**src/rtl/mem_arb_pkg.sv**
```systemverilog
// Shared types and constants for the two-port cache-block memory arbiter.
package mem_arb_pkg;

    typedef enum logic [1:0] {
        ST_IDLE  = 2'd0,
        ST_WRITE = 2'd1,
        ST_READ  = 2'd2,
        ST_DONE  = 2'd3
    } state_t;

    localparam int BLOCK_WORDS_DEF = 4;

    localparam int IC = 0;
    localparam int DC = 1;

endpackage

```
**src/rtl/rr_arbiter2.sv**
```systemverilog
// Two-way round-robin grant; the pointer names the requester favoured on a tie.
module rr_arbiter2
    import mem_arb_pkg::*;
(
    input  logic       clk,
    input  logic       reset_n,
    input  logic [1:0] i_req,
    input  logic       i_accept,
    output logic [1:0] o_gnt
);

    logic r_ptr;

    always_comb begin
        o_gnt = 2'b00;
        if (i_req[IC] && i_req[DC]) begin
            o_gnt = r_ptr ? 2'b10 : 2'b01;
        end else if (i_req[IC]) begin
            o_gnt = 2'b01;
        end else if (i_req[DC]) begin
            o_gnt = 2'b10;
        end
    end

    // After a grant the other requester becomes favoured.
    always_ff @(posedge clk or negedge reset_n) begin
        if (!reset_n) begin
            r_ptr <= 1'b0;
        end else if (i_accept && (o_gnt != 2'b00)) begin
            r_ptr <= o_gnt[IC];
        end
    end

endmodule

```
**src/rtl/mem_arbiter.sv**
```systemverilog
// Shares one word-wide memory between icache and dcache block fills and write-backs.
//   state    | meaning
//   ST_IDLE  | no transfer; arbitrate and latch the winner's request
//   ST_WRITE | one beat per cycle, write strobe high
//   ST_READ  | BLOCK_WORDS address beats plus one trailing capture cycle
//   ST_DONE  | one-cycle done pulse to the owner
module mem_arbiter
    import mem_arb_pkg::*;
#(
    parameter int BLOCK_WORDS = BLOCK_WORDS_DEF,
    parameter int ADDR_W      = 32
) (
    input  logic                          clk,
    input  logic                          reset_n,
    input  logic [1:0]                    req,
    input  logic [1:0]                    we,
    input  logic [2*ADDR_W-1:0]           addr,
    input  logic [2*32*BLOCK_WORDS-1:0]   wdata,
    output logic [1:0]                    grant,
    output logic [1:0]                    done,
    output logic [32*BLOCK_WORDS-1:0]     rdata,
    output logic                          busy,
    output logic [ADDR_W-1:0]             mem_address,
    output logic [31:0]                   mem_data_in,
    output logic                          mem_write_enable,
    input  logic [31:0]                   mem_data_out
);

    localparam int BLK_BITS = 32 * BLOCK_WORDS;
    localparam int IDX_W    = $clog2(BLOCK_WORDS);
    localparam int CNT_W    = IDX_W + 1;
    localparam logic [ADDR_W-1:0] ALIGN_MASK = ~(ADDR_W'(BLOCK_WORDS - 1));
    localparam logic [CNT_W-1:0]  LAST_BEAT  = CNT_W'(BLOCK_WORDS - 1);
    localparam logic [CNT_W-1:0]  TAIL_BEAT  = CNT_W'(BLOCK_WORDS);

    state_t                        r_state;
    logic [1:0]                    r_grant;
    logic [1:0]                    r_done;
    logic                          r_busy;
    logic [ADDR_W-1:0]             r_base;
    logic [ADDR_W-1:0]             r_mem_addr;
    logic [31:0]                   r_mem_din;
    logic                          r_mem_we;
    logic [CNT_W-1:0]              r_beat;
    logic [BLOCK_WORDS-1:0][31:0]  r_wdata;
    logic [BLOCK_WORDS-1:0][31:0]  r_fill;
    logic [BLOCK_WORDS-1:0][31:0]  r_rdata;

    logic [1:0]                    w_gnt;
    logic                          w_accept;
    logic                          w_win;
    logic                          w_win_we;
    logic [ADDR_W-1:0]             w_win_addr;
    logic [BLK_BITS-1:0]           w_win_wdata;
    logic [CNT_W-1:0]              w_beat_nxt;
    logic [ADDR_W-1:0]             w_addr_nxt;
    logic [IDX_W-1:0]              w_rd_idx;
    logic [BLOCK_WORDS-1:0][31:0]  w_fill_nxt;

    assign w_accept = (r_state == ST_IDLE) && (req != 2'b00);

    rr_arbiter2 u_rr (
        .clk      (clk),
        .reset_n  (reset_n),
        .i_req    (req),
        .i_accept (w_accept),
        .o_gnt    (w_gnt)
    );

    assign w_win       = w_gnt[DC];
    assign w_win_we    = w_win ? we[DC] : we[IC];
    assign w_win_addr  = w_win ? addr[2*ADDR_W-1:ADDR_W] : addr[ADDR_W-1:0];
    assign w_win_wdata = w_win ? wdata[2*BLK_BITS-1:BLK_BITS] : wdata[BLK_BITS-1:0];

    assign w_beat_nxt = r_beat + 1'b1;
    assign w_addr_nxt = r_base + ADDR_W'(w_beat_nxt);
    // Read data trails its address by one cycle, so cycle k fills word k-1.
    assign w_rd_idx   = IDX_W'(r_beat - 1'b1);

    always_comb begin
        w_fill_nxt           = r_fill;
        w_fill_nxt[w_rd_idx] = mem_data_out;
    end

    always_ff @(posedge clk or negedge reset_n) begin
        if (!reset_n) begin
            r_state    <= ST_IDLE;
            r_grant    <= 2'b00;
            r_done     <= 2'b00;
            r_busy     <= 1'b0;
            r_base     <= '0;
            r_mem_addr <= '0;
            r_mem_din  <= '0;
            r_mem_we   <= 1'b0;
            r_beat     <= '0;
            r_wdata    <= '0;
            r_fill     <= '0;
            r_rdata    <= '0;
        end else begin
            r_done <= 2'b00;
            case (r_state)
                ST_IDLE: begin
                    if (w_accept) begin
                        r_grant    <= w_gnt;
                        r_busy     <= 1'b1;
                        r_base     <= w_win_addr & ALIGN_MASK;
                        r_mem_addr <= w_win_addr & ALIGN_MASK;
                        r_wdata    <= w_win_wdata;
                        r_beat     <= '0;
                        if (w_win_we) begin
                            r_state   <= ST_WRITE;
                            r_mem_we  <= 1'b1;
                            r_mem_din <= w_win_wdata[31:0];
                        end else begin
                            r_state <= ST_READ;
                        end
                    end
                end
                ST_WRITE: begin
                    if (r_beat == LAST_BEAT) begin
                        r_state  <= ST_DONE;
                        r_mem_we <= 1'b0;
                        r_done   <= r_grant;
                    end else begin
                        r_beat     <= w_beat_nxt;
                        r_mem_addr <= w_addr_nxt;
                        r_mem_din  <= r_wdata[w_beat_nxt[IDX_W-1:0]];
                    end
                end
                ST_READ: begin
                    if (r_beat != '0) begin
                        r_fill <= w_fill_nxt;
                    end
                    // rdata is published whole so it only ever shows completed fills.
                    if (r_beat == TAIL_BEAT) begin
                        r_state <= ST_DONE;
                        r_done  <= r_grant;
                        r_rdata <= w_fill_nxt;
                    end else begin
                        r_beat <= w_beat_nxt;
                        if (r_beat != LAST_BEAT) begin
                            r_mem_addr <= w_addr_nxt;
                        end
                    end
                end
                ST_DONE: begin
                    r_state <= ST_IDLE;
                    r_grant <= 2'b00;
                    r_busy  <= 1'b0;
                end
                default: begin
                    r_state <= ST_IDLE;
                end
            endcase
        end
    end

    assign grant            = r_grant;
    assign done             = r_done;
    assign busy             = r_busy;
    assign rdata            = r_rdata;
    assign mem_address      = r_mem_addr;
    assign mem_data_in      = r_mem_din;
    assign mem_write_enable = r_mem_we;

endmodule

```
**config.mk**
```make
export PLATFORM = ihp-sg13g2
export DESIGN_NAME = mem_arbiter
export DESIGN_NICKNAME = d
export VERILOG_FILES = /design/src/rtl/mem_arb_pkg.sv /design/src/rtl/rr_arbiter2.sv /design/src/rtl/mem_arbiter.sv
export SDC_FILE = /design/constraint.sdc
export NUM_CORES = 1
export LEC_CHECK = 0
export BUFFER_PORTS_ARGS = -buffer_cell sg13g2_buf_4
export CAP_MARGIN = 10
export CORE_AREA = 20 20 294 297
export DETAILED_ROUTE_END_ITERATION = 10
export DIE_AREA = 0 0 314 317
export PLACE_DENSITY = 0.81
export REMOVE_ABC_BUFFERS = 1
export SKIP_CTS_REPAIR_TIMING = 1
export SLEW_MARGIN = 40
export SYNTH_ARGS = -nofsm -noshare
export SYNTH_HDL_FRONTEND = slang
export SYNTH_SLANG_ARGS = --single-unit
```
**constraint.sdc**
```tcl
create_clock -name clk -period 1.79 [get_ports clk]
set_clock_uncertainty 0.05 [all_clocks]
set_input_delay 0.0895 -clock clk [delete_from_list [all_inputs] [get_ports clk]]
set_output_delay 0.0895 -clock clk [all_outputs]
set_load 0.02 [all_outputs]
```
==> results_dict.tcl, run 1 <==
set metrics [dict create \
    status "finished, violations left" \
    violations "hold timing, fanout limit, setup timing" \
    leakagePower_nw 1755 \
    grt_pass1_vias 17840 \
    cp.required_ns 2.02 \
    synth_ff_type "dfrbpq_1" \
    setup_slack_ns -0.04847 \
    clkPwrFrac_pct 20.0 \
    synth_area_leader_cell "dfrbpq_1" \
    p_per_area_mw_per_mm2 854.0 \
    final_area_mm2 0.05786 \
    vias_per_cell 6.903 \
    dp_slack_ns 0.1435 \
    vias 20600 \
    p_int_w 0.03592 \
    drv_fanout 1 \
    setup_viol 5 \
    synth.avg_cell_area_um2 21.02 \
    die_h_um 317 \
    cts_buffers 75 \
    critPathKind "input port to register" \
    min_path_type "input port to register" \
    clk_pin_slew_ns 0.02 \
    coreArea_mm2 0.07446 \
    h-tree-depth 4 \
    portBuffers 551 \
    hpwl_um 75280 \
    drive_above_1_share_pct 23.22 \
    p_switching_w 0.01349 \
    hold-worst-slack_ns -0.01535 \
    nFillCells 2328 \
    die-area_mm2 0.09954 \
    grt_use_total_pct 12.15 \
    grt_max_degree 17 \
    detail_route.wl_per_cell_um 40.76 \
    maxSlewViolCount 0 \
    path_cells "dlygate4sd3_1, buf_4, nor2_1, nand2b_1, buf_8, buf_1, buf_1, nand2_1, o21ai_1, dlygate4sd3_1" \
    clk_latency_ns 0.40 \
    synth_area_leaders "dfrbpq_1 (56%), mux2_1 (17%), o21ai_1 (6.3%), nand2_1 (3.2%), mux4_1 (3.1%)" \
    drt-initial-drc-count 1768 \
    wl_um 121700 \
    antenna_found_initial 0 \
    syn_area_mm2 0.04023 \
    ios 556 \
    cpPeakStageDelay_ns 0.42 \
    p_comb_share_pct 32.9 \
    power.share.sequential_pct 47.1 \
    hold_viol_final 1 \
    peakVddDrop_v 0.01486 \
    ys.warnings.count 1 \
    cts_num_sinks 458 \
    gp_congestion 0.6279 \
    cp.arrival_ns 2.07 \
    slowest_stage "dlygate4sd3_1" \
    root_buffer "buf_8" \
    yosysSeqAreaShare_pct 55.77 \
    fmax_ghz 0.5439 \
    worst_slew_pin_slew_ns 0.4103 \
    post_dp_cell_area_mm2 0.04852 \
    slew_headroom_pct 83.64 \
    period_minus_slack_ns 1.838 \
    drv_cap 0 \
    grt-ovfl-total 0 \
    ys_ff_latch 458 \
    worstSetupEndpointType "register" \
    syn2layout_area_growth_pct 43.82 \
    cts_tree "built" \
    syn_inst 1914 \
    cts_buffer_depth 3 \
    final_nets 3338 \
    yosys-top-cells-count "dfrbpq_1 (458), mux2_1 (377), o21ai_1 (280)" \
    grt_pass1_wl_um 140500 \
    drc 0 \
    synth_top_area_share_pct 55.77 \
    std_cell_rows 72 \
    swShare_pct 27.29 \
    ant_nets 0 \
    synth.distinct_cells 33 \
    die_w_um 314 \
    start_util_pct 54.03 \
    drt_first_pass_iters 5 \
    antenna_cells 0 \
    critPathLaunchType "input port" \
    fin_crit_sh_pct 102.7 \
    well_tap_count 0 \
    synth_most_common_cell "dfrbpq_1" \
    path_max_fanout 8 \
]
## state kept, by name, indices dropped and copies added (netlist names), 3 cells and up
| register | count |
|---|---|
| mem_address | 32 |
| mem_data_in | 32 |
| r_base | 30 |
| r_beat | 3 |
| r_fill | 96 |
| r_wdata | 128 |
| rdata | 128 |
## worst max-delay path, delay by kind of cell
| kind | cells | cell delay (ns) |
|---|---|---|
| AOI/OAI and AO/OA | 1 | 0.08 |
| buffers and inverters | 6 | 1.37 |
| and+or+nand+nor | 3 | 0.51 |
## power groups by stage
stage,Combinational [W],Clock (W),Sequential (W)
after global routing,0.0172,0.0103,0.0236
after detailed placement,0.0147,0,0.0231
after global placement,0.0143,0,0.0229
final,0.0163,0.00988,0.0233
after floorplan,0.00835,0,0.0237
after CTS,0.0149,0.00978,0.0231
## cell families after synthesis
group / Yosys count / synth area share, %
flops: 458 / 55.77
simple gates: 434 / 9.147
mux: 410 / 20.13
compound gates: 364 / 8.451
buf+inv: 233 / 5.958
xor+xnor: 15 / 0.5412
## path summary, 6_finish.rpt
kind | start | endpoint | slack, ns | cells past startpoint
max | req[1] | r_wdata[66] | -0.05 | 10
max reg2reg | u_rr.r_ptr | r_wdata[63] | -0.02 | 8
min in group asynchronous | reset_n | r_fill[33] | 0.39 | 3
min | wdata[215] | r_wdata[87] | -0.02 | 4
min reg2reg | mem_address[5] | mem_address[5] | 0.23 | 2
max in group asynchronous | reset_n | r_wdata[52] | 0.69 | 5
## per-stage QoR
stage                     cells  hold slack, ns  TNS [ns]  power (W)  utilization [%]
final                      2985        -0.01535   -0.1018    0.04941            77.70
after global routing       2985        -0.03751   -0.5483    0.05104            77.70
after CTS                  2640         -0.2011         0    0.04770            70.13
after detailed placement   2558          0.2256         0    0.03777            65.17
after global placement     2558          0.2207         0    0.03720            65.17
after floorplan            1706          0.1365  -1273.35    0.03204                -
## layout make-up
cell class,instances,area (µm²),area share [%]
clock buffers,82,3698,6.391
inverters,25,137.9,0.2383
multi-input cells,1223,15400,26.61
flip-flops and latches,458,22440,38.78
repair buffers,1197,16190,27.98
## routing by layer
layer / routed length, µm / part of all wire, % / track usage (%) / up-vias
Metal5: 152 / 0.12 / 0 / -
Metal4: 11240 / 9.2 / 0.1775 / 24
Metal3: 49650 / 41 / 20.16 / 1264
Metal2: 60630 / 50 / 29.06 / 10130
Metal1: - / - / - / 9190
## cell usage in the layout (no fill, tap or decap), types with 13 or more instances in the layout
cell and count:
buf_4 561, dfrbpq_1 458, mux2_1 377, dlygate4sd3_1 345, o21ai_1 280, buf_1 246, nand2_1 176, nand2b_1 100
buf_16 81, and2_1 52, a21oi_1 51, mux4_1 33, buf_2 30, nor2_1 25, inv_1 24, a22oi_1 18
buf_8 16, nand3_1 15, nor3_1 13, xnor2_1 13
(Power assumes the default switching activity.)
==> run 2, diff against run 1 <==
--- a/config.mk
+++ b/config.mk
@@ -5,13 +5,15 @@
 export SDC_FILE = /design/constraint.sdc
 export NUM_CORES = 1
 export LEC_CHECK = 0
-export BUFFER_PORTS_ARGS = -buffer_cell sg13g2_buf_4
+export BUFFER_PORTS_ARGS = -buffer_cell sg13g2_buf_2
 export CAP_MARGIN = 10
 export CORE_AREA = 20 20 294 297
 export DETAILED_ROUTE_END_ITERATION = 10
 export DIE_AREA = 0 0 314 317
+export GPL_TIMING_DRIVEN = 0
 export PLACE_DENSITY = 0.81
 export REMOVE_ABC_BUFFERS = 1
+export SETUP_SLACK_MARGIN = 0.5
 export SKIP_CTS_REPAIR_TIMING = 1
 export SLEW_MARGIN = 40
 export SYNTH_ARGS = -nofsm -noshare
==> results_dict.tcl, run 2 (synthesis results as in run 1) <==
set metrics [dict create \
    r2r_slack_ns 0.15 \
    drc 0 \
    die_h_um 317 \
    worst-r2r-cell-count 7 \
    period_minus_slack_ns 1.636 \
    worstReg2RegStart "r_base[16]" \
    hold_end "r_base[12]" \
    cp.arrival_ns 1.87 \
    path_cells "nand4_1, or4_1, buf_1, buf_1, nor4_2, xnor2_1, a21o_1" \
    setup_slack_ns 0.1542 \
    root_buffer "buf_8" \
    fin_crit_sh_pct 91.39 \
    drt-initial-drc-count 2541 \
    well_tap_count 0 \
    ios 556 \
    cts_buffers 75 \
    peakVddDrop_v 0.01824 \
    drv_fanout 1 \
    min_path_type "input port to register" \
    drt_first_pass_iters 5 \
    drv_cap 0 \
    route.metal4.wl_um 19050 \
    antenna_found_initial 0 \
    gp_congestion 0.6397 \
    critPathLaunchType "register" \
    die_w_um 314 \
    rsz0062_at_grt "true" \
    clk_pin_slew_ns 0.03 \
    cpMostUsedCell "buf_1" \
    h-tree-depth 4 \
    path_max_fanout 6 \
    cts_buffer_depth 3 \
    worstSetupEndpointType "register" \
    p_per_area_mw_per_mm2 883.1 \
    tns_ns 0 \
    fmax_ghz 0.6113 \
    metal2_length_um 66830 \
    layout_commonest_cell "buf_2" \
    hp-start "addr[12]" \
    wl_metal3_um 54760 \
    stdcell_count 3094 \
    cp.required_ns 2.02 \
    final_area_mm2 0.05891 \
    leakagePower_nw 1757 \
    slew_headroom_pct 80.95 \
    critPathKind "register to register" \
    hpwl_um 76340 \
    grt-ovfl-total 0 \
    cts_tree "built" \
    wl_um 140900 \
    violations "fanout limit" \
    slowest_stage "or4_1" \
    grt_pass1_wl_um 143100 \
    final_cell_mix "buf_2 (596), dfrbpq_1 (453), mux2_1 (368)" \
    die-area_mm2 0.09954 \
    coreArea_mm2 0.07446 \
    post-route-util_pct 79.11 \
    status "finished, violations left" \
    std_cell_rows 72 \
    cts_num_sinks 458 \
    hold_viol_final 0 \
    detail_route.wl_per_cell_um 45.55 \
    clk_latency_ns 0.41 \
    r2r-end "mem_address[31]" \
    vias 22680 \
    critPathTopFamily "simple AND/OR/NAND/NOR gates" \
    placed_cells 2540 \
    final_nets 3447 \
    post_dp_cell_area_mm2 0.04502 \
    portBuffers 551 \
    dp_slack_ns -0.6759 \
    antenna_cells 0 \
    holdPathStages 5 \
    ant_nets 0 \
    vias_per_cell 7.330 \
    grt_max_degree 17 \
    start_util_pct 54.03 \
    grt_use_total_pct 12.40 \
    setup_viol 0 \
    grt_pass1_vias 17960 \
    maxSlewViolCount 0 \
    syn2layout_area_growth_pct 46.43 \
    drive_above_1_share_pct 28.86 \
    worst_slew_pin_slew_ns 0.4778 \
    cp_num_buf_inv 2 \
    cpPeakStageDelay_ns 0.33 \
]
-- run 2: worst max path at each step --
stage / cells past startpoint / start / to / slack [ns]
detailed placement: 11 / r_state[1] / mem_address[9] / -0.68
global placement: 3 / r_beat[0] / rdata[43] / -6.32
global route: 7 / r_base[16] / mem_address[31] / 0.11
CTS: 11 / r_beat[0] / rdata[122] / -0.70
finish: 7 / r_base[16] / mem_address[31] / 0.15
floorplan: 3 / r_beat[0] / rdata[32] / -4.04
-- run 2: layout make-up --
type / instances / area, µm²
multi-input combinational: 1223 / 15680
inverter: 25 / 139.7
sequential: 458 / 22450
timing repair buffer: 1306 / 16950
clock buffer: 82 / 3698
fill: 2035 / 15550
-- run 2: through the flow --
| stage | power, W | hold slack, ns |
|---|---|---|
| floorplan | 0.03204 | 0.1365 |
| global placement | 0.03696 | 0.2204 |
| detailed placement | 0.03648 | 0.2249 |
| CTS | 0.04643 | -0.2096 |
| global route | 0.05332 | 0.01256 |
| finish | 0.05202 | 0.04013 |
-- run 2: where the power goes --
part           switching, W  internal (W)  total, W
sequential          0.00239        0.0210    0.0233
clock               0.00339       0.00662    0.0100
combinational       0.00919       0.00948    0.0187
-- run 2: worst min-delay path: stages --
cell	delay, ns
buf_2	0.06
inv_1	0.04
a21oi_1	0.04
a21oi_1	0.14
o21ai_1	0.09
-- run 2: per-layer routing --
layer	up-vias	global-route usage, %	share of wire, %
Metal2	11140	29.71	47
Metal1	9414	-	-
Metal4	55	0.3803	14
Metal3	2072	20.37	39
Metal5	-	0	0.22
==> run 3, diff against run 2 <==
--- a/config.mk
+++ b/config.mk
@@ -7,9 +7,9 @@
 export LEC_CHECK = 0
 export BUFFER_PORTS_ARGS = -buffer_cell sg13g2_buf_2
 export CAP_MARGIN = 10
-export CORE_AREA = 20 20 294 297
+export CORE_AREA = 18 18 292 295
 export DETAILED_ROUTE_END_ITERATION = 10
-export DIE_AREA = 0 0 314 317
+export DIE_AREA = 0 0 310 313
 export GPL_TIMING_DRIVEN = 0
 export PLACE_DENSITY = 0.81
 export REMOVE_ABC_BUFFERS = 1
==> results_dict.tcl, run 3 (synthesis results as in run 1) <==
set metrics [dict create \
    status "finished, violations left" \
    violations "fanout limit" \
    rsz0062_at_grt "true" \
    well_tap_count 0 \
    syn2layout_area_growth_pct 41.76 \
    worstSetupEndpointType "register" \
    start_util_pct 53.29 \
    hp-start "wdata[24]" \
    p_per_area_mw_per_mm2 890.4 \
    antenna_cells 0 \
    leakagePower_nw 1875 \
    grt_util_metal3_pct 20.13 \
    critPathLaunchType "register" \
    p_switching_w 0.01442 \
    antenna_found_initial 0 \
    metal4_usage_pct 0.1674 \
    final_cell_mix "buf_2 (613), dfrbpq_1 (453), mux2_1 (373)" \
    die-area_mm2 0.09703 \
    slew_headroom_pct 82.39 \
    post-route-util_pct 75.54 \
    period_minus_slack_ns 1.719 \
    gp_congestion 0.6295 \
    fmax_ghz 0.5818 \
    vias 22140 \
    grt-ovfl-total 0 \
    drv_cap 0 \
    vias_per_cell 7.272 \
    hpwl_um 74920 \
    grt_pass1_vias 17810 \
    multi_input_area_mm2 0.01563 \
    holdPathStages 3 \
    drive_above_1_share_pct 27.76 \
    r2r_slack_ns 0.07 \
    critPathKind "register to register" \
    worst-r2r-cell-count 9 \
    hold_viol_final 0 \
    nFillCells 2332 \
    die_w_um 310 \
    h-tree-depth 4 \
    grt_use_total_pct 12.32 \
    drt-initial-drc-count 2363 \
    final-seq-area_mm2 0.02245 \
    layout_commonest_cell "buf_2" \
    worstReg2RegStart "u_rr.r_ptr" \
    cp.arrival_ns 1.95 \
    detail_route.wl_per_cell_um 43.87 \
    tns_ns 0 \
    cts_tree "built" \
    drc 0 \
    grt-busiest-layer "Metal2" \
    wl_um 133600 \
    clk_pin_slew_ns 0.03 \
    clk_latency_ns 0.41 \
    min_path_type "input port to register" \
    power_w 0.05078 \
    power.share.sequential_pct 45.8 \
    grt_max_degree 17 \
    peakVddDrop_v 0.01959 \
    clkPwrFrac_pct 19.6 \
    drv_fanout 1 \
    cts_num_sinks 458 \
    r2r-end "r_wdata[103]" \
    stdcell_count 3044 \
    setup_viol 0 \
    p_int_w 0.03636 \
    path_max_fanout 8 \
    maxSlewViolCount 0 \
    std_cell_rows 73 \
    fin_crit_sh_pct 96.02 \
    final_nets 3397 \
    placed_cells 2546 \
    root_buffer "buf_8" \
    dp_slack_ns -0.9095 \
    grt_pass1_wl_um 139400 \
    setup_slack_ns 0.07129 \
    hold_end "r_wdata[24]" \
    portBuffers 551 \
    grt_use_metal2_pct 30.06 \
    ios 556 \
    coreArea_mm2 0.07550 \
    die_h_um 313 \
    swShare_pct 28.40 \
    p_comb_share_pct 34.6 \
    startpoint "u_rr.r_ptr" \
    ant_nets 0 \
    cp.required_ns 2.02 \
    cts_buffers 75 \
    drt_first_pass_iters 5 \
    cts_buffer_depth 3 \
    worst_slew_pin_slew_ns 0.4417 \
]
run 3: cell type report:
type | count | share of cell area (%)
flip-flops and latches | 458 | 39.36
multi-input cells | 1223 | 27.41
repair buffers | 1256 | 26.51
clock buffers | 82 | 6.484
inverters | 25 | 0.2450
run 3: worst max path at each step:
stage / end / slack [ns] / depth (start not counted)
after detailed placement: mem_address[20] / -0.91 / 13
final: r_wdata[103] / 0.07 / 9
after global placement: rdata[45] / -6.26 / 3
after CTS: mem_address[19] / -0.95 / 13
after floorplan: rdata[32] / -4.04 / 3
after global routing: r_wdata[103] / 0.04 / 9
run 3: per-layer routing:
layer,routed length (µm),vias to the layer above
Metal4,18130,72
Metal2,62900,10810
Metal1,-,9331
Metal5,381,-
Metal3,52150,1925
run 3: critical path, cell delays in order (launching register included):
cell and delay, ns:
dfrbpq_2 0.21, inv_1 0.06, o21ai_1 0.09, buf_2 0.19, buf_1 0.21, buf_1 0.18
buf_1 0.25, nand2b_1 0.17, o21ai_1 0.11, o21ai_1 0.08
run 3: power groups by stage:
stage	clock network, W	logic, W	registers [W]
4_1_cts	0.00978	0.0138	0.0229
3_5_place_dp	0	0.0136	0.0229
3_3_place_gp	0	0.0136	0.0233
2_1_floorplan	0	0.00835	0.0237
5_1_grt	0.0103	0.0184	0.0235
6_report	0.00996	0.0176	0.0232
run 3: metrics by stage:
stage,hold slack [ns],area [µm²]
after floorplan,0.1365,37970
after global placement,0.2208,42970
after detailed placement,0.2256,45070
after CTS,-0.1831,48760
after global routing,0.01262,57030
final,0.04502,57030
